File: src/rtl/csla_frame_accumulator_if.sv
// Stream bundle for the frame accumulator: operand input stream and result output stream.
// The slave modport is the accumulator's view; the master modport is the producer/consumer side.
interface csla_frame_accumulator_if #(
    parameter int EXT_W = 4,
    parameter int CNT_W = 8
);
    logic                in_valid;
    logic                in_ready;
    logic [15:0]         in_data;
    logic                in_last;
    logic                out_valid;
    logic                out_ready;
    logic [16+EXT_W-1:0] out_data;
    logic [CNT_W-1:0]    out_count;
    logic                out_ovf;

    modport slave (
        input  in_valid, in_data, in_last, out_ready,
        output in_ready, out_valid, out_data, out_count, out_ovf
    );

    modport master (
        output in_valid, in_data, in_last, out_ready,
        input  in_ready, out_valid, out_data, out_count, out_ovf
    );
endinterface

File: src/rtl/csla_frame_accumulator.sv
// Streaming frame accumulator built around a 16-bit carry-select adder whose upper
// blocks use a binary-to-excess-1 converter instead of a second ripple adder.
module modifiedcarry_adder (
    input  logic [15:0] a_i,
    input  logic [15:0] b_i,
    output logic [15:0] sum_o,
    output logic        cout_o
);
    logic [4:0] blk0_s;
    logic [4:1] carry_s;

    assign blk0_s     = {1'b0, a_i[3:0]} + {1'b0, b_i[3:0]};
    assign sum_o[3:0] = blk0_s[3:0];
    assign carry_s[1] = blk0_s[4];

    for (genvar k = 1; k < 4; k++) begin : g_blk
        logic [4:0] rca_s;
        logic [4:0] bec_s;
        logic [4:0] sel_s;
        // Speculative cin=0 sum; the excess-1 copy stands in for the cin=1 adder.
        assign rca_s = {1'b0, a_i[4*k +: 4]} + {1'b0, b_i[4*k +: 4]};
        assign bec_s = rca_s + 5'd1;
        assign sel_s = carry_s[k] ? bec_s : rca_s;
        assign sum_o[4*k +: 4] = sel_s[3:0];
        if (k < 3) begin : g_carry
            assign carry_s[k+1] = sel_s[4];
        end else begin : g_cout
            assign cout_o = sel_s[4];
        end
    end
endmodule

module csla_frame_accumulator #(
    parameter int EXT_W = 4,
    parameter int CNT_W = 8
) (
    input  logic                           clk,
    input  logic                           rst_n,
    input  logic                           clr,
    csla_frame_accumulator_if.slave        bus
);
    typedef enum logic [1:0] {
        IDLE  = 2'd0,
        ACCUM = 2'd1,
        DONE  = 2'd2
    } state_t;

    state_t             state_q, state_d;
    logic [15:0]        acc_lo_q, acc_lo_d;
    logic [EXT_W-1:0]   acc_hi_q, acc_hi_d;
    logic [CNT_W-1:0]   cnt_q, cnt_d;
    logic               ovf_q, ovf_d;
    logic [15:0]        sum_s;
    logic               cout_s;
    logic               xfer_s;

    modifiedcarry_adder u_adder (
        .a_i    (acc_lo_q),
        .b_i    (bus.in_data),
        .sum_o  (sum_s),
        .cout_o (cout_s)
    );

    assign xfer_s        = bus.in_valid & bus.in_ready;
    assign bus.in_ready  = (state_q != DONE);
    assign bus.out_valid = (state_q == DONE);
    assign bus.out_data  = {acc_hi_q, acc_lo_q};
    assign bus.out_count = cnt_q;
    assign bus.out_ovf   = ovf_q;

    // Next-state and datapath update; clr outranks every handshake.
    always_comb begin
        state_d  = state_q;
        acc_lo_d = acc_lo_q;
        acc_hi_d = acc_hi_q;
        cnt_d    = cnt_q;
        ovf_d    = ovf_q;
        if (clr) begin
            state_d  = IDLE;
            acc_lo_d = 16'd0;
            acc_hi_d = {EXT_W{1'b0}};
            cnt_d    = {CNT_W{1'b0}};
            ovf_d    = 1'b0;
        end else begin
            case (state_q)
                IDLE, ACCUM: begin
                    if (xfer_s) begin
                        acc_lo_d = sum_s;
                        acc_hi_d = acc_hi_q + {{(EXT_W-1){1'b0}}, cout_s};
                        ovf_d    = ovf_q | (cout_s & (&acc_hi_q));
                        if (cnt_q == {CNT_W{1'b1}}) begin
                            cnt_d = cnt_q;
                        end else begin
                            cnt_d = cnt_q + {{(CNT_W-1){1'b0}}, 1'b1};
                        end
                        if (bus.in_last) begin
                            state_d = DONE;
                        end else begin
                            state_d = ACCUM;
                        end
                    end else begin
                        state_d = state_q;
                    end
                end
                DONE: begin
                    if (bus.out_ready) begin
                        state_d  = IDLE;
                        acc_lo_d = 16'd0;
                        acc_hi_d = {EXT_W{1'b0}};
                        cnt_d    = {CNT_W{1'b0}};
                        ovf_d    = 1'b0;
                    end else begin
                        state_d = DONE;
                    end
                end
                default: begin
                    state_d  = IDLE;
                    acc_lo_d = 16'd0;
                    acc_hi_d = {EXT_W{1'b0}};
                    cnt_d    = {CNT_W{1'b0}};
                    ovf_d    = 1'b0;
                end
            endcase
        end
    end

    // State and accumulator registers.
    always_ff @(posedge clk or negedge rst_n) begin
        if (!rst_n) begin
            state_q  <= IDLE;
            acc_lo_q <= 16'd0;
            acc_hi_q <= {EXT_W{1'b0}};
            cnt_q    <= {CNT_W{1'b0}};
            ovf_q    <= 1'b0;
        end else begin
            state_q  <= state_d;
            acc_lo_q <= acc_lo_d;
            acc_hi_q <= acc_hi_d;
            cnt_q    <= cnt_d;
            ovf_q    <= ovf_d;
        end
    end
endmodule
File: src/flat_wrapper.sv
// flat-port wrapper written by rule: the top's interface ports become plain ports
module csla_frame_accumulator_flat 
#(
    parameter int EXT_W = 4,
    parameter int CNT_W = 8
)
  (clk, rst_n, clr, bus_in_valid, bus_in_data, bus_in_last, bus_out_ready, bus_in_ready, bus_out_valid, bus_out_data, bus_out_count, bus_out_ovf);
  csla_frame_accumulator_if #(.EXT_W(EXT_W), .CNT_W(CNT_W)) bus_i ();
  input  logic clk;
  input  logic rst_n;
  input  logic clr;
  input wire logic [$bits(bus_i.in_valid)-1:0] bus_in_valid;
  input wire logic [$bits(bus_i.in_data)-1:0] bus_in_data;
  input wire logic [$bits(bus_i.in_last)-1:0] bus_in_last;
  input wire logic [$bits(bus_i.out_ready)-1:0] bus_out_ready;
  output wire logic [$bits(bus_i.in_ready)-1:0] bus_in_ready;
  output wire logic [$bits(bus_i.out_valid)-1:0] bus_out_valid;
  output wire logic [$bits(bus_i.out_data)-1:0] bus_out_data;
  output wire logic [$bits(bus_i.out_count)-1:0] bus_out_count;
  output wire logic [$bits(bus_i.out_ovf)-1:0] bus_out_ovf;
  assign bus_i.in_valid = bus_in_valid;
  assign bus_i.in_data = bus_in_data;
  assign bus_i.in_last = bus_in_last;
  assign bus_i.out_ready = bus_out_ready;
  assign bus_in_ready = bus_i.in_ready;
  assign bus_out_valid = bus_i.out_valid;
  assign bus_out_data = bus_i.out_data;
  assign bus_out_count = bus_i.out_count;
  assign bus_out_ovf = bus_i.out_ovf;
  csla_frame_accumulator #(.EXT_W(EXT_W), .CNT_W(CNT_W)) u_core (.clk(clk), .rst_n(rst_n), .clr(clr), .bus(bus_i));
endmodule
File: config.mk
export PLATFORM = asap7
export DESIGN_NAME = csla_frame_accumulator_flat
export DESIGN_NICKNAME = d
export VERILOG_FILES = /design/src/rtl/csla_frame_accumulator_if.sv /design/src/rtl/csla_frame_accumulator.sv /design/src/flat_wrapper.sv
export SDC_FILE = /design/constraint.sdc
export NUM_CORES = 1
export LEC_CHECK = 0
export ABC_AREA = 1
export BUFFER_PORTS_ARGS = -buffer_cell BUFx2_ASAP7_75t_R
export CORE_MARGIN = 1
export CORE_UTILIZATION = 50
export CORNER = BC
export DETAILED_ROUTE_END_ITERATION = 6
export PLACE_DENSITY_LB_ADDON = 0.1
export SYNTH_ARGS = -nofsm -noshare
export SYNTH_HDL_FRONTEND = slang
export SYNTH_HIERARCHICAL = 1
export SYNTH_MINIMUM_KEEP_SIZE = 0
export SYNTH_SLANG_ARGS = --single-unit
File: constraint.sdc
# times in ps, capacitances in fF
create_clock -name clk -period 320 [get_ports clk]
set_input_delay 16 -clock clk [delete_from_list [all_inputs] [get_ports clk]]
set_output_delay 16 -clock clk [all_outputs]
set_load 1 [all_outputs]
# Word-level counts from Yosys, hierarchy flattened
# Index checks and enable logic that the tools add are counted.
# Widths: inputs -> output; s select.
# word_totals
register_bits,31
latchBits,0
ram_bits,0
mem_bits_ro,0
elab_cells,54
n_memories,0
# op_classes
n_addsub,9
multipliers,0
div,0
order_cmp,0
eq_ne,7
n_shift,0
mux,25
bitwise,3
reduce_logical,5
# ops
op,count
$mux 16,3
$mux 8,4
$pmux 16 s2,1
$add 4x4->5,4
$pmux 8 s2,1
$add 5x1->5 const B,3
$mux 5,3
$mux 4,3
$add 8x1->8 const B,1
$eq 8x8->1 const B,1
$mux 2,4
$pmux 4 s2,1
$ne 3x3->1 const B,2
$add 4x1->4,1
$pmux 2 s2,1
$reduce_and 4->1,1
$mux 1,3
$ne 3x2->1 const B,1
$reduce_and 3->1,1
$and 1x1->1,2
$eq 2x1->1 const B,1
$eq 2x2->1 const B,1
$logic_not 2->1,1
$ne 2x2->1 const B,1
other kinds (4),4

# Depth between registers and ports, before layout
# Gate-level depths: netlist (run 1).
# depth
depth_word,10
mapped_depth,18

# Modules after synthesis
# Netlist (run 1), hierarchy kept.
# by_module_without_submodules
module,instances,cells_each,area_each_um2,seq_area_each_um2
csla_frame_accumulator,1,208,27.760,11.751
modifiedcarry_adder,1,96,10.483,0.000

# Least setup slack after synthesis (run 1)
# OpenSTA, ideal clock, no wires.
# synth_path
path_kind,register to register
start,register u_core.acc_lo_q[4]
end,register u_core.acc_hi_q[1]
setup_ps,14.6
t_arrival_ps,323.8
required_time_ps,305.4
path_slack_ps,-18.4
path_stages_with_launch,15
n_path_buf,0
synth_period_minus_slack_ps,338.4
cell_sequence,DFFASRHQNx1 > INVx1 > AND2x2 > MAJx2 > FAx1 > FAx1 > AOI21x1 > OAI21x1 > INVx1 > OAI21x1 > INVx1 > NOR2x1 > NAND2x1 > AND3x1 > AO21x2
# synth_between
elab_chain_len,9
# synth_rtl
element,line,rtl
"start, declared",csla_frame_accumulator.sv:49,"logic [15:0] acc_lo_q, acc_lo_d;"
"start signal, assigned",csla_frame_accumulator.sv:137,acc_lo_q <= acc_lo_d;
$add 4x4->5 *,csla_frame_accumulator.sv:21,"assign rca_s = {1'b0, a_i[4*k +: 4]} + {1'b0, b_i[4*k +: 4]};"
$add 5x1->5,csla_frame_accumulator.sv:22,assign bec_s = rca_s + 5'd1;
$mux 5 * (3 in a row),csla_frame_accumulator.sv:23,assign sel_s = carry_s[k] ? bec_s : rca_s;
named net u_core.cout_s,csla_frame_accumulator.sv:54,logic cout_s;
$add 4x1->4 *,csla_frame_accumulator.sv:89,"acc_hi_d = acc_hi_q + {{(EXT_W-1){1'b0}}, cout_s};"
$mux 4 *,csla_frame_accumulator.sv:87,if (xfer_s) begin
$pmux 4 s2 *,csla_frame_accumulator.sv:85,case (state_q)
$mux 4 *,csla_frame_accumulator.sv:78,if (clr) begin
"end signal, assigned",csla_frame_accumulator.sv:132,acc_hi_q <= {EXT_W{1'b0}};
"end signal, assigned",csla_frame_accumulator.sv:138,acc_hi_q <= acc_hi_d;
"end, declared",csla_frame_accumulator.sv:50,"logic [EXT_W-1:0] acc_hi_q, acc_hi_d;"
# Mark *: on every way through the listed nets, which the timed path passes. The rest lies on a longest branch. The select of a mux whose other input is x is not followed.
# A chain may end at the register's enable or synchronous reset.

# Final worst setup path (run 1)
# Ends and elaborated chain as after synthesis.

==> out/summary.md, run 1 <==
After synthesis, the netlist uses 30 different library cells. The number of max-slew violations in the final report was 0. In this run the tightest slew margin relative to its limit is 66.4%. The wire length on M3 is 343 µm, and the final critical delay including setup and external delays is 319 ps.

The HPWL after detailed placement is 530 µm. The biggest area consumer among synthesized cells is DFFASRHQNx1_ASAP7_75t_R. The number of buffers inserted by port buffering is 52, and the floorplan die area is 115 µm².

The sort of element at the start of the critical path was a register. After the last flow step, the layout net total stands at 439. After detailed routing, the number of vias per cell comes to 5.85. During synthesis, Yosys emitted a total of 34 warnings. By area the synthesized netlist is led by DFFASRHQNx1_ASAP7_75t_R (31%), OAI21x1_ASAP7_75t_R (7.6%), INVx1_ASAP7_75t_R (6.6%).

The clock passes through at most 2 buffers. The detailed router finished its first iteration with 46 violations. The post-CTS clock slew at the launch and capture registers of the worst setup and hold paths works out to 24 ps. The final critical path takes up 99.7% of the cycle. The number of max-cap violations came out at 0.

The detailed router put a total of 274 µm of wire on M2. The initial utilization of the core area, before any placement, comes to 50.9%. The detail route stage leaves a number of antenna-violating nets equal to 0.

The worst hold path terminates at u_core/state_q[1]$_DFFE_PN0P_. The summed negative setup slack over all endpoints came out at 0 ps. The leakage power figure is 26.5 nW. The congestion estimate from routability-driven global placement came to 0.518. The core region is 75.1 µm². The type of the worst setup path is reg2reg.

Dividing the detail-routed wire length by the instance count gives 1.50 µm. Among all stages on the critical path, the largest delay is contributed by FAx1_ASAP7_75t_R. The number of global-route vias before repair was 2,686; the fraction of the yosys area taken by sequential cells was 30.7%. Setup violations remaining at the end of the flow were counted as 0. CTS placed an instance of BUFx2_ASAP7_75t_R at the clock tree root.

The final instance area was 47.0 µm²; the clock net sink count was 31. The total I/O pin count is 53, and the instance area at placement is 45.1 µm². The top routing layer in use is M5. The run gives 304 as the post-synthesis cell count.

The total count of hold-check failures in the final report is 0, and the netlist area before placement is 38.2 µm². The floorplan row count came out at 32. In the layout the commonest cells are BUFx2_ASAP7_75t_R (61), INVx1_ASAP7_75t_R (56), DFFASRHQNx1_ASAP7_75t_R (31), TIEHIx1_ASAP7_75t_R (31), AND2x2_ASAP7_75t_R (26).

Global routing finished with a remaining overflow of 0. The main flop type after synthesis is DFFASRHQNx1_ASAP7_75t_R. After filler insertion, the fill cell instance count of the layout stands at 444. On the critical path the largest part of the delay comes from adder cells.

Of all flip-flops after synthesis, the portion carrying an async set or reset was 100%. Counting cells, the worst reg-to-reg path comes to 15. The total area of sequential cells was 11.8 µm². Setup repair after global routing could not meet its margin everywhere.

VDD sags by at most 4.82 mV. The tools report the reg-to-reg critical path endpoint as u_core/acc_hi_q[1]$_DFFE_PN0P_. The class of the most critical hold timing path is in2reg.

The startpoint identified for the worst register-to-register timing path is u_core/acc_lo_q[4]$_DFFE_PN0P_. Overall die width: 10.7 µm. Biggest cell delay along the critical path: 51 ps.

The nature of the critical path endpoint was a register. The tools report the M4 wire length as 66 µm. The worst hold path was traced through 3 stages.

The tools report the final worst clock skew as 3.65 ps. Together, buffers and inverters on the worst path number 4. After synthesis, the largest family of logic cells by area is simple AND/OR/NAND/NOR gates. The multi-input combinational cells in the finished layout cover a total of 22.6 µm². The critical path required time was 345 ps; the total length of routed wires was 707 µm.

Post-synthesis average cell area: 0.126 µm². The number of antenna diodes in the final layout is 0. For the TritonCTS buffer count, the log shows 5. On the final layout, the worst hold slack is 3.80 ps. The fraction of post-synthesis cell area in the top cell type by area came out at 30.7%. Along the worst path, the maximum fanout reaches 4.

The post-layout total power was 0.816 mW; the area fraction in compound gates after synthesis was 17.9%. The most common cell after layout, fill and taps aside is BUFx2_ASAP7_75t_R. The area growth from synthesis to layout is 22.9%.

The total power density per cell area was 17,400 nW/µm². The tools report the total DRC errors in the routed layout as 0. After synthesis the netlist holds a flip-flop and latch count of 31. The flow ran to the end, and the final reports show no timing, DRC or antenna violations. At the pin with the least slew margin, the transition time is 108 ps. Derived from the worst setup path, the maximum achievable clock frequency is 3130 MHz. The first global-routing pass estimated 1.15 mm of wire.

Entering global routing, the biggest net connects 32 pins. Traced cell by cell, the critical path runs through INVx2 -> AND2x2 -> MAJx2 -> FAx1 -> FAx1 -> BUFx3 -> AOI21x1 -> OAI21x1 -> INVx1 -> OAI21x1 -> INVx1 -> NOR2x1 -> NAND2x1 -> AND3x1 -> AO21x2. Startpoint of the worst hold path: bus_in_last. The overall die height was 10.7 µm. Of the cells placed in the final design, the portion with a size suffix greater than 1 is 38.8%. TritonCTS built the clock tree. The logs give 2 for the H-tree depth reported by CTS and 7.83% for the global router's overall resource usage.

Detailed routing inserted a total of 2,754 vias. Across all setup checks in the final design, the least slack found is 0.983 ps. After Yosys synthesis, XOR and XNOR cells account for 7.59% of the synthesized area.

After Yosys synthesis, and, or, nand and nor cells account for 27.3% of the synthesized area. Summing the areas of all fa, ha and maj instances in the mapped netlist gives 6.21% of the synthesized area. At the worst endpoint, the arrival time is 344 ps. The pre-antenna-repair detailed-routing pass consisted of 3 iterations. The logs give 2.02 ps for the setup slack at placement and 1 ps for the minimum setup slack among reg-to-reg paths. The run gives 38 ps as the clock latency at the later pin of the worst-skew pair.
[metal layers]
layer / GRT usage (%) / vias to the layer above
M7: 0 / -
M4: 2.73 / 30
M5: 2.12 / 0
M1: - / 1076
M2: 17.7 / 1510
M6: 0 / 0
M3: 15.8 / 138
[worst max-delay path by stage]
stage | end | depth (start not counted) | startpoint | slack, ps
after global placement | u_core/acc_hi_q[1]$_DFFE_PN0P_ | 17 | u_core/acc_lo_q[8]$_DFFE_PN0P_ | 6
after CTS | u_core/acc_hi_q[1]$_DFFE_PN0P_ | 17 | u_core/acc_lo_q[8]$_DFFE_PN0P_ | 0.1
after detailed placement | u_core/acc_hi_q[1]$_DFFE_PN0P_ | 14 | u_core/acc_lo_q[4]$_DFFE_PN0P_ | 2
after global routing | u_core/acc_hi_q[1]$_DFFE_PN0P_ | 17 | u_core/acc_lo_q[8]$_DFFE_PN0P_ | -12
final | u_core/acc_hi_q[1]$_DFFE_PN0P_ | 15 | u_core/acc_lo_q[4]$_DFFE_PN0P_ | 1
after floorplan | u_core/acc_hi_q[1]$_DFFE_PN0P_ | 14 | u_core/acc_lo_q[4]$_DFFE_PN0P_ | -13
[cells by family after synthesis]
kind of cell	after synthesis
AOI/OAI and AO/OA	64
xor gates and xnor gates	18
adders and majority gates	12
buffers and inverters	73
DFF	31
other	1
and+or+nand+nor	105
[flip-flops by register name, indices dropped and copies added, names as in the netlist]
register	count
u_core/acc_lo_q	16
u_core/acc_hi_q	4
u_core/bus.out_ovf	1
u_core/state_q	2
u_core/bus.out_count	8
[power breakdown]
part	leakage (nW)	internal, mW	switching [mW]	total, mW
clock	0.565	0.0530	0.0521	0.105
combinational	22.7	0.283	0.264	0.547
sequential	3.26	0.149	0.0146	0.164
total	26.5	0.485	0.331	0.816
[tightest hold or removal path: cells and delay by family]
family / cells / cell delay (ps)
buf+inv: 1 / 12
simple gates: 1 / 12
compound gates: 1 / 15
[synth_stat cells (4+ instances only)]
master and n:
AOI21x1_ASAP7_75t_R 11, OAI21x1_ASAP7_75t_R 25, INVx1_ASAP7_75t_R 58, DFFASRHQNx1_ASAP7_75t_R 31, AO21x1_ASAP7_75t_R 14, XOR2x2_ASAP7_75t_R 14, NAND2x1_ASAP7_75t_R 23, AND2x2_ASAP7_75t_R 27
NOR2x1_ASAP7_75t_R 21, NAND3x1_ASAP7_75t_R 4, AO21x2_ASAP7_75t_R 11, INVx2_ASAP7_75t_R 5, FAx1_ASAP7_75t_R 11, AND3x1_ASAP7_75t_R 18
[layout make-up]
class                           count  share of cell area, %
Clock buffer                        8                   1.67
Inverter                           65                   6.42
Multi-Input combinational cell    199                   48.2
Sequential cell                    31                   25.0
Tap cell                           64                   3.97
Tie cell                           31                   2.88
Timing Repair Buffer               73                   11.9
[per-stage QoR]
stage	utilization [%]	instances
6_report	62.6	471
5_1_grt	62.6	471
4_1_cts	61.7	464
3_5_place_dp	60.1	451
3_3_place_gp	60.1	451
2_1_floorplan	-	334
[what timing repair did]
action / in CTS / in global routing
setup buffers: 2 / 7
setup endpoints to repair: 1 / 4
hold buffers: 3 / 0
gates resized for setup: 0 / 2
pin swaps: 1 / 12
hold endpoints to repair: 32 / 0
No activity file was read; power rests on OpenSTA's default activity.
==> inputs of run 2 (changes only) <==
--- a/config.mk
+++ b/config.mk
@@ -12,6 +12,7 @@
 export CORNER = BC
 export DETAILED_ROUTE_END_ITERATION = 6
 export PLACE_DENSITY_LB_ADDON = 0.1
+export REMOVE_ABC_BUFFERS = 1
 export SYNTH_ARGS = -nofsm -noshare
 export SYNTH_HDL_FRONTEND = slang
 export SYNTH_HIERARCHICAL = 1
==> run 2 against run 1 <==
First-iteration DRC count is 8.7% lower. Combinational power down 1%. Largest cell class unchanged. Register-to-register slack improved by 3 ps. Clock power increased by 7%. Sequential cell count did not move.
==> out/summary.md, run 2 (same netlist as run 1, synthesis figures left out) <==
The arrival time at the worst endpoint came out at 341 ps (-4 ps). The run gives 0.330 mW (-0.22%) as the switching component of the power. The total I/O pin count came out at 53 (unchanged).

The area growth from synthesis to layout is 22.2%. The global router's overall resource usage came out at 7.79% (-0.041 points). The logs give 20.0% (about the same) for the sequential group share of total power and 50.9% (unchanged) for the initial core utilization. The flip-flop count of the largest register, all copies and words added is 16 (unchanged), and the fraction of power consumed by the clock network is 13.7% (+0.8 points).

The logs give 694 µm (-1.8%) for the total length of routed wires and 34 (+6.3%) for the pin count of the biggest net entering global routing. The run gives 1.15 mm (-0.52%) as the first-pass GRT wire length. The achievable frequency was 3160 MHz (+0.95%); the residual overflow from global routing was 0 (unchanged).

The TritonCTS buffer count came out at 5 (unchanged). The clock latency at the later pin of the worst-skew pair was 39 ps (about the same). The logs give 345 ps (about the same) for the critical path required time and 3 (unchanged) for the number of search-and-repair iterations in the first detailed-routing pass.

In the layout the commonest cells are BUFx2_ASAP7_75t_R (60), INVx1_ASAP7_75t_R (58), DFFASRHQNx1_ASAP7_75t_R (31), TIEHIx1_ASAP7_75t_R (31), AND2x2_ASAP7_75t_R (27). The logs give 2 (unchanged) for the maximum clock path buffer count and 0.484 mW (-0.26%) for the internal power component. The overall die width was 10.7 µm (unchanged).

The run gives 26.2 nW (-1.2%) as the leakage power figure. The tools report the length of routed wiring on M2 as 288 µm (+5.1%). The min-delay analysis places its worst path in the category in2async.

Fraction of layout instances using a drive strength above 1: 37.9% (-0.95 points). The overall via count from detail_route came out at 2,697 (-2.1%). The final instance area was 46.7 µm² (-0.62%). The overall die height was 10.7 µm (unchanged); the worst vdd rail ir drop was 3.71 mV (-23%). The run gives 0 ps (unchanged) as the summed negative setup slack over all endpoints. The post-cts repair resize count was 0 (unchanged). Startpoint of the lowest-slack register-to-register path: u_core/acc_lo_q[8]$_DFFE_PN0P_. Post-CTS clock slew at the launch and capture registers of the worst setup and hold paths: 25 ps (+2 ps).

The placed wire-length estimate after detailed placement is 495 µm (-6.7%), and the relative slew slack is 60.8% (-5.5 points). Final critical delay including setup and external delays: 316 ps (-2.99 ps). The net switching share of the total power came out at 40.5% (about the same). The most common cell after layout, fill and taps aside was BUFx2_ASAP7_75t_R. Counting flops per register, the top entry is u_core/acc_lo_q. For the floorplan die area, the log shows 115 µm² (unchanged). The detailed-route wire length per cell came out at 1.48 µm (-1.2%). The area inside the core boundary was 75.1 µm² (unchanged).

The logs give 0 (unchanged) for the count of endpoints failing setup in the final report and 31 (unchanged) for the clock net sink count. The number of max-cap violations was 0 (unchanged); the wire length on M3 was 325 µm (-5.2%). The reg-to-reg critical path endpoint was u_core/acc_hi_q[1]$_DFFE_PN0P_. The portion of the clock cycle consumed by the worst path in the final layout works out to 98.8% (-0.93 points). TritonCTS built the clock tree. The M4 wire length is 53 µm (-20%). The worst reg-to-reg path cell count is 17 (+2). The transition time at the pin with the least slew margin was 125 ps (+17.7 ps); the weighted congestion reported at the end of routability-driven placement was 0.525 (+1.3%).

The number of buffers inserted by port buffering is 52 (unchanged). The run finished with clean final reports. CTS placed an instance of BUFx2_ASAP7_75t_R at the clock tree root.

The tools report the minimum setup slack among reg-to-reg paths as 4 ps (+3 ps). The worst setup path is captured at a register. The total number of nets in the final design was 436 (-0.68%); the final worst clock skew was 4.16 ps (+0.509 ps).

The logs give 45.1 µm² (about the same) for the instance area at placement and 0 (unchanged) for the total count of hold-check failures in the final report. The number of global-route vias before repair is 2,605 (-3.0%). Setup repair after global routing could not meet its margin everywhere. The proportion of power drawn by combinational gates is 66.3% (-0.8 points), and the H-tree depth reported by CTS is 2 (unchanged). The total power density per cell area came out at 17,400 nW/µm² (+0.38%).

The initial DRC count came out at 42 (-8.7%). The number of nets with antenna violations after routing came out at 0 (unchanged). The worst setup path is of the reg2reg kind.

The logs give 32 (unchanged) for the floorplan row count and 0 (unchanged) for the total DRC errors in the routed layout. The number of vias per cell after detailed routing was 5.76 (-1.4%); the number of max-slew violations in the final report was 0 (unchanged). STA classifies the critical path startpoint as a register.

The tools report the number of diodes added for antenna fixing as 0 (unchanged). The maximum fanout along the worst path was 4 (unchanged).
==> run 2: worst max-delay path by stage <==
stage                                      to                            from  slack (ps)
3_5_place_dp   u_core/acc_hi_q[1]$_DFFE_PN0P_  u_core/acc_lo_q[4]$_DFFE_PN0P_           5
2_1_floorplan  u_core/acc_hi_q[1]$_DFFE_PN0P_  u_core/acc_lo_q[4]$_DFFE_PN0P_         -18
5_1_grt        u_core/acc_hi_q[1]$_DFFE_PN0P_  u_core/acc_lo_q[4]$_DFFE_PN0P_         -10
6_report       u_core/acc_hi_q[1]$_DFFE_PN0P_  u_core/acc_lo_q[8]$_DFFE_PN0P_           4
4_1_cts        u_core/acc_hi_q[1]$_DFFE_PN0P_  u_core/acc_lo_q[4]$_DFFE_PN0P_           3
3_3_place_gp   u_core/acc_hi_q[1]$_DFFE_PN0P_  u_core/acc_lo_q[4]$_DFFE_PN0P_           8
==> run 2: stage by stage <==
step / utilization [%] / power [mW] / setup WS, ps / hold slack (ps) / instances
3_5_place_dp: 60.1 / 0.690 / 5.42 / 34.7 / 451
4_1_cts: 61.7 / 0.812 / 3.22 / 2.73 / 464
6_report: 62.2 / 0.814 / 3.97 / 2.58 / 468
2_1_floorplan: - / 0.586 / -18.5 / -0.903 / 326
5_1_grt: 62.2 / 0.845 / -10.1 / 2.36 / 468
3_3_place_gp: 60.1 / 0.687 / 7.66 / 34.7 / 451
==> run 2: area by class of cell <==
class                   count  area, µm²
fillers                   461       28.4
clock buffers               7      0.773
well taps                  64       1.87
clock inverters             1     0.0729
multi-input cells         199       22.6
tie cells                  31       1.36
repair buffers             70       5.32
inverters                  65       2.99
flip-flops and latches     31       11.8
==> run 2: metal layers <==
metal  up-vias  share of wire, %  global-route usage, %
M4          31               7.6                   2.40
M5           0               3.7                   2.72
M6           0                 0                      0
M3         119                47                   14.6
M2        1475                41                   18.7
M1        1072                 -                      -
M7           -                 0                      0
==> run 2: power by group through the flow <==
stage | Combinational [mW] | Sequential [mW] | Clock (mW)
after detailed placement | 0.523 | 0.166 | 0
after global placement | 0.521 | 0.166 | 0
final | 0.539 | 0.163 | 0.112
after floorplan | 0.420 | 0.167 | 0
after CTS | 0.536 | 0.163 | 0.113
after global routing | 0.565 | 0.164 | 0.116
==> run 2: critical path, cell delays in order, from the launching register on <==
cell	delay (ps)
DFFASRHQNx1_ASAP7_75t_R	42
INVx1_ASAP7_75t_R	11
AND2x2_ASAP7_75t_R	18
FAx1_ASAP7_75t_R	20
FAx1_ASAP7_75t_R	20
INVx1_ASAP7_75t_R	14
FAx1_ASAP7_75t_R	30
INVx1_ASAP7_75t_R	16
NOR2x1_ASAP7_75t_R	12
INVx1_ASAP7_75t_R	10
OAI21x1_ASAP7_75t_R	9
INVx1_ASAP7_75t_R	10
OAI21x1_ASAP7_75t_R	9
INVx1_ASAP7_75t_R	12
NOR2x1_ASAP7_75t_R	19
NAND2x1_ASAP7_75t_R	17
AND3x1_ASAP7_75t_R	20
AO21x2_ASAP7_75t_R	15
==> run 2: what timing repair did <==
| action | 4_1_cts | 5_1_grt |
|---|---|---|
| hold endpoints to repair | 32 | 0 |
| hold buffers | 3 | 0 |
| setup buffers | 2 | 4 |
| setup endpoints to repair | 1 | 3 |
| pin swaps | 1 | 7 |
==> inputs of run 3 (changes only) <==
--- a/config.mk
+++ b/config.mk
@@ -12,7 +12,9 @@
 export CORNER = BC
 export DETAILED_ROUTE_END_ITERATION = 6
 export PLACE_DENSITY_LB_ADDON = 0.1
+export RECOVER_POWER = 25
 export REMOVE_ABC_BUFFERS = 1
+export SKIP_CTS_REPAIR_TIMING = 1
 export SYNTH_ARGS = -nofsm -noshare
 export SYNTH_HDL_FRONTEND = slang
 export SYNTH_HIERARCHICAL = 1
==> constraint.sdc (replaced) <==
# times in ps, capacitances in fF
create_clock -name clk -period 350 [get_ports clk]
set_input_delay 17.5 -clock clk [delete_from_list [all_inputs] [get_ports clk]]
set_output_delay 17.5 -clock clk [all_outputs]
set_load 1 [all_outputs]
==> run 3 against run 2 <==
Clock skew is 0.49 ps lower. Via count shrank 3.0%. Critical endpoint unchanged. Critical path type unchanged. Die area did not move. Maximum frequency shrank 4.0%. Combinational power down 15%. Total power is 13% lower. Largest cell class unchanged.
==> out/summary.md, run 3 (same netlist as run 1, synthesis figures left out) <==
The flow ran to the end, and the final reports show no timing, DRC or antenna violations. The transition time at the pin with the least slew margin was 121 ps (-4.27 ps). For the clock net sink count, the log shows 31 (unchanged). The fraction of layout instances using a drive strength above 1 was 36.1% (-1.7 points).

The tools report the critical path required time as 375 ps (+30 ps). The number of vias per cell after detailed routing came out at 5.72 (-0.71%). The tools report the total DRC errors in the routed layout as 0 (unchanged). The post-CTS clock slew at the launch and capture registers of the worst setup and hold paths is 24 ps (about the same), and the weighted congestion reported at the end of routability-driven placement is 0.528 (+0.63%).

The initial DRC count came out at 39 (-7.1%). For the global-route M3 utilization, the log shows 14.6% (unchanged). Relative slew slack: 62.2% (+1.3 points). The total count of hold-check failures in the final report came out at 0 (unchanged). The critical path starts at u_core/acc_lo_q[4]$_DFFE_PN0P_.

The worst setup path is launched from a register. Post-layout total power: 0.705 mW (-13%). Setup repair after global routing left no endpoint under its margin.

The run gives 354 ps (+13 ps) as the arrival time at the worst endpoint. The tools report the buffer cell driving the clock tree root as BUFx2_ASAP7_75t_R. In this run the critical register-to-register path is launched from u_core/acc_lo_q[4]$_DFFE_PN0P_. The number of global-route vias before repair is 2,559 (-1.8%). The total length of routed wires was 664 µm (-4.3%). For the floorplan row count, the log shows 32 (unchanged).

The flip-flop count of the largest register, all copies and words added came out at 16 (unchanged). The final critical delay including setup and external delays came out at 329 ps (+13.2 ps). The area inside the core boundary was 75.1 µm² (unchanged). For the number of max-cap violations, the log shows 0 (unchanged). The final worst clock skew was 3.67 ps (-0.487 ps); the count of endpoints failing setup in the final report was 0 (unchanged).

For the residual overflow from global routing, the log shows 0 (unchanged). The maximum clock path buffer count is 2 (unchanged), and the number of diodes added for antenna fixing is 0 (unchanged). The tools report the worst vdd rail ir drop as 3.59 mV (-3.4%). The detailed-route wire length per cell is 1.45 µm (-2.0%), and the achievable frequency is 3040 MHz (-4.0%). The tools report the H-tree depth reported by CTS as 2 (unchanged).

The total I/O pin count is 53 (unchanged). In this run the worst hold path is classified as in2async. Leaving out fill and tap cells, the most frequent cells in the layout are BUFx2_ASAP7_75t_R (61), INVx1_ASAP7_75t_R (58), DFFASRHQNx1_ASAP7_75t_R (31), TIEHIx1_ASAP7_75t_R (31), AND2x2_ASAP7_75t_R (27). The number of buffers inserted by port buffering came out at 52 (unchanged). The number of nets with antenna violations after routing is 0 (unchanged), and the overall die width is 10.7 µm (unchanged). The total number of nets in the final design came out at 425 (-2.5%). Maximum fanout along the worst path: 4 (unchanged). The global routing stage identified its most utilized layer as M2. The most common cell after layout, fill and taps aside is BUFx2_ASAP7_75t_R. The overall via count from detail_route was 2,615 (-3.0%); the overall die height was 10.7 µm (unchanged). Global routing usage on M2: 18.0% (-0.71 points). Compared with the post-synthesis result, the final layout area differs by 19.5%.

For the M4 usage, the log shows 2.91% (+0.50 points). The total power density per cell area came out at 15,400 nW/µm² (-11%). Total area of sequential cells: 11.8 µm² (unchanged). The portion of the clock cycle consumed by the worst path in the final layout works out to 94.1% (-4.7 points).

The tools report the nature of the critical path endpoint as a register. The run gives 7.69% (-0.096 points) as the global router's overall resource usage. The type of the worst setup path is reg2reg. The run gives 472 (+2.4%) as the number of fill cells. The logs give 5 (unchanged) for the TritonCTS buffer count and 22.6 µm² (unchanged) for the combined area of the multi-input logic cells.

The pin count of the biggest net entering global routing was 34 (unchanged). The first-pass GRT wire length is 1.13 mm (-1.3%), and the number of max-slew violations in the final report is 0 (unchanged). The leakage power figure is 25.2 nW (-3.8%). TritonCTS built the clock tree. The tools report the floorplan die area as 115 µm² (unchanged). The largest register by flop count is u_core/acc_lo_q. The initial core utilization is 50.9% (unchanged), and the number of search-and-repair iterations in the first detailed-routing pass is 3 (unchanged). The run gives 0 ps (unchanged) as the summed negative setup slack over all endpoints.

For the placed wire-length estimate after detailed placement, the log shows 493 µm (-0.48%). The tools report the clock latency at the later pin of the worst-skew pair as 38 ps (about the same).
## run 3: power breakdown
group	switching, mW	total (mW)	internal [mW]
Combinational	0.232	0.460	0.228
Sequential	0.0125	0.149	0.136
Clock	0.0474	0.0958	0.0484
Total	0.292	0.705	0.413
## run 3: final timing paths
path,endpoint,slack [ps],depth (start not counted)
max,u_core/acc_hi_q[1]$_DFFE_PN0P_,21,14
min,u_core/acc_lo_q[3]$_DFFE_PN0P_,4,2
max reg2reg,u_core/acc_hi_q[1]$_DFFE_PN0P_,21,14
min reg2reg,u_core/bus.out_count[7]$_DFFE_PN0P_,39,1
max in group asynchronous,u_core/acc_lo_q[12]$_DFFE_PN0P_,319,2
min in group clk,u_core/state_q[1]$_DFFE_PN0P_,6,3
## run 3: through the flow
step	std cells	hold slack, ps	utilization [%]	setup slack [ps]	cell area [µm²]
2_1_floorplan	326	0.597	-	11.5	38.7
3_3_place_gp	446	36.3	59.5	29.1	44.7
3_5_place_dp	446	36.6	59.5	26.2	44.7
4_1_cts	454	-6.37	60.5	22.3	45.5
5_1_grt	457	3.78	60.8	6.08	45.7
6_report	457	4.26	60.8	20.8	45.7
## run 3: per-layer routing
layer	part of all wire, %	wire length (µm)
M7	0	0
M2	40	266
M6	0	0
M4	9.5	63
M5	3.9	26
M3	46	307
## run 3: layout make-up
cell class | instances | area share [%]
sequential | 31 | 25.7
clock buffer | 8 | 1.72
tap | 64 | 4.08
tie | 31 | 2.97
multi-input combinational | 199 | 49.4
timing repair buffer | 59 | 9.54
inverter | 65 | 6.54
## run 3: worst max-delay path: stages (launching register included)
cell and delay (ps):
DFFASRHQNx1_ASAP7_75t_R 42, INVx1_ASAP7_75t_R 8, AND2x2_ASAP7_75t_R 15, MAJx2_ASAP7_75t_R 19, FAx1_ASAP7_75t_R 20, FAx1_ASAP7_75t_R 66, AOI21x1_ASAP7_75t_R 28, OAI21x1_ASAP7_75t_R 13
INVx1_ASAP7_75t_R 10, OAI21x1_ASAP7_75t_R 9, INVx1_ASAP7_75t_R 12, NOR2x1_ASAP7_75t_R 20, NAND2x1_ASAP7_75t_R 17, AND3x1_ASAP7_75t_R 20, AO21x2_ASAP7_75t_R 15
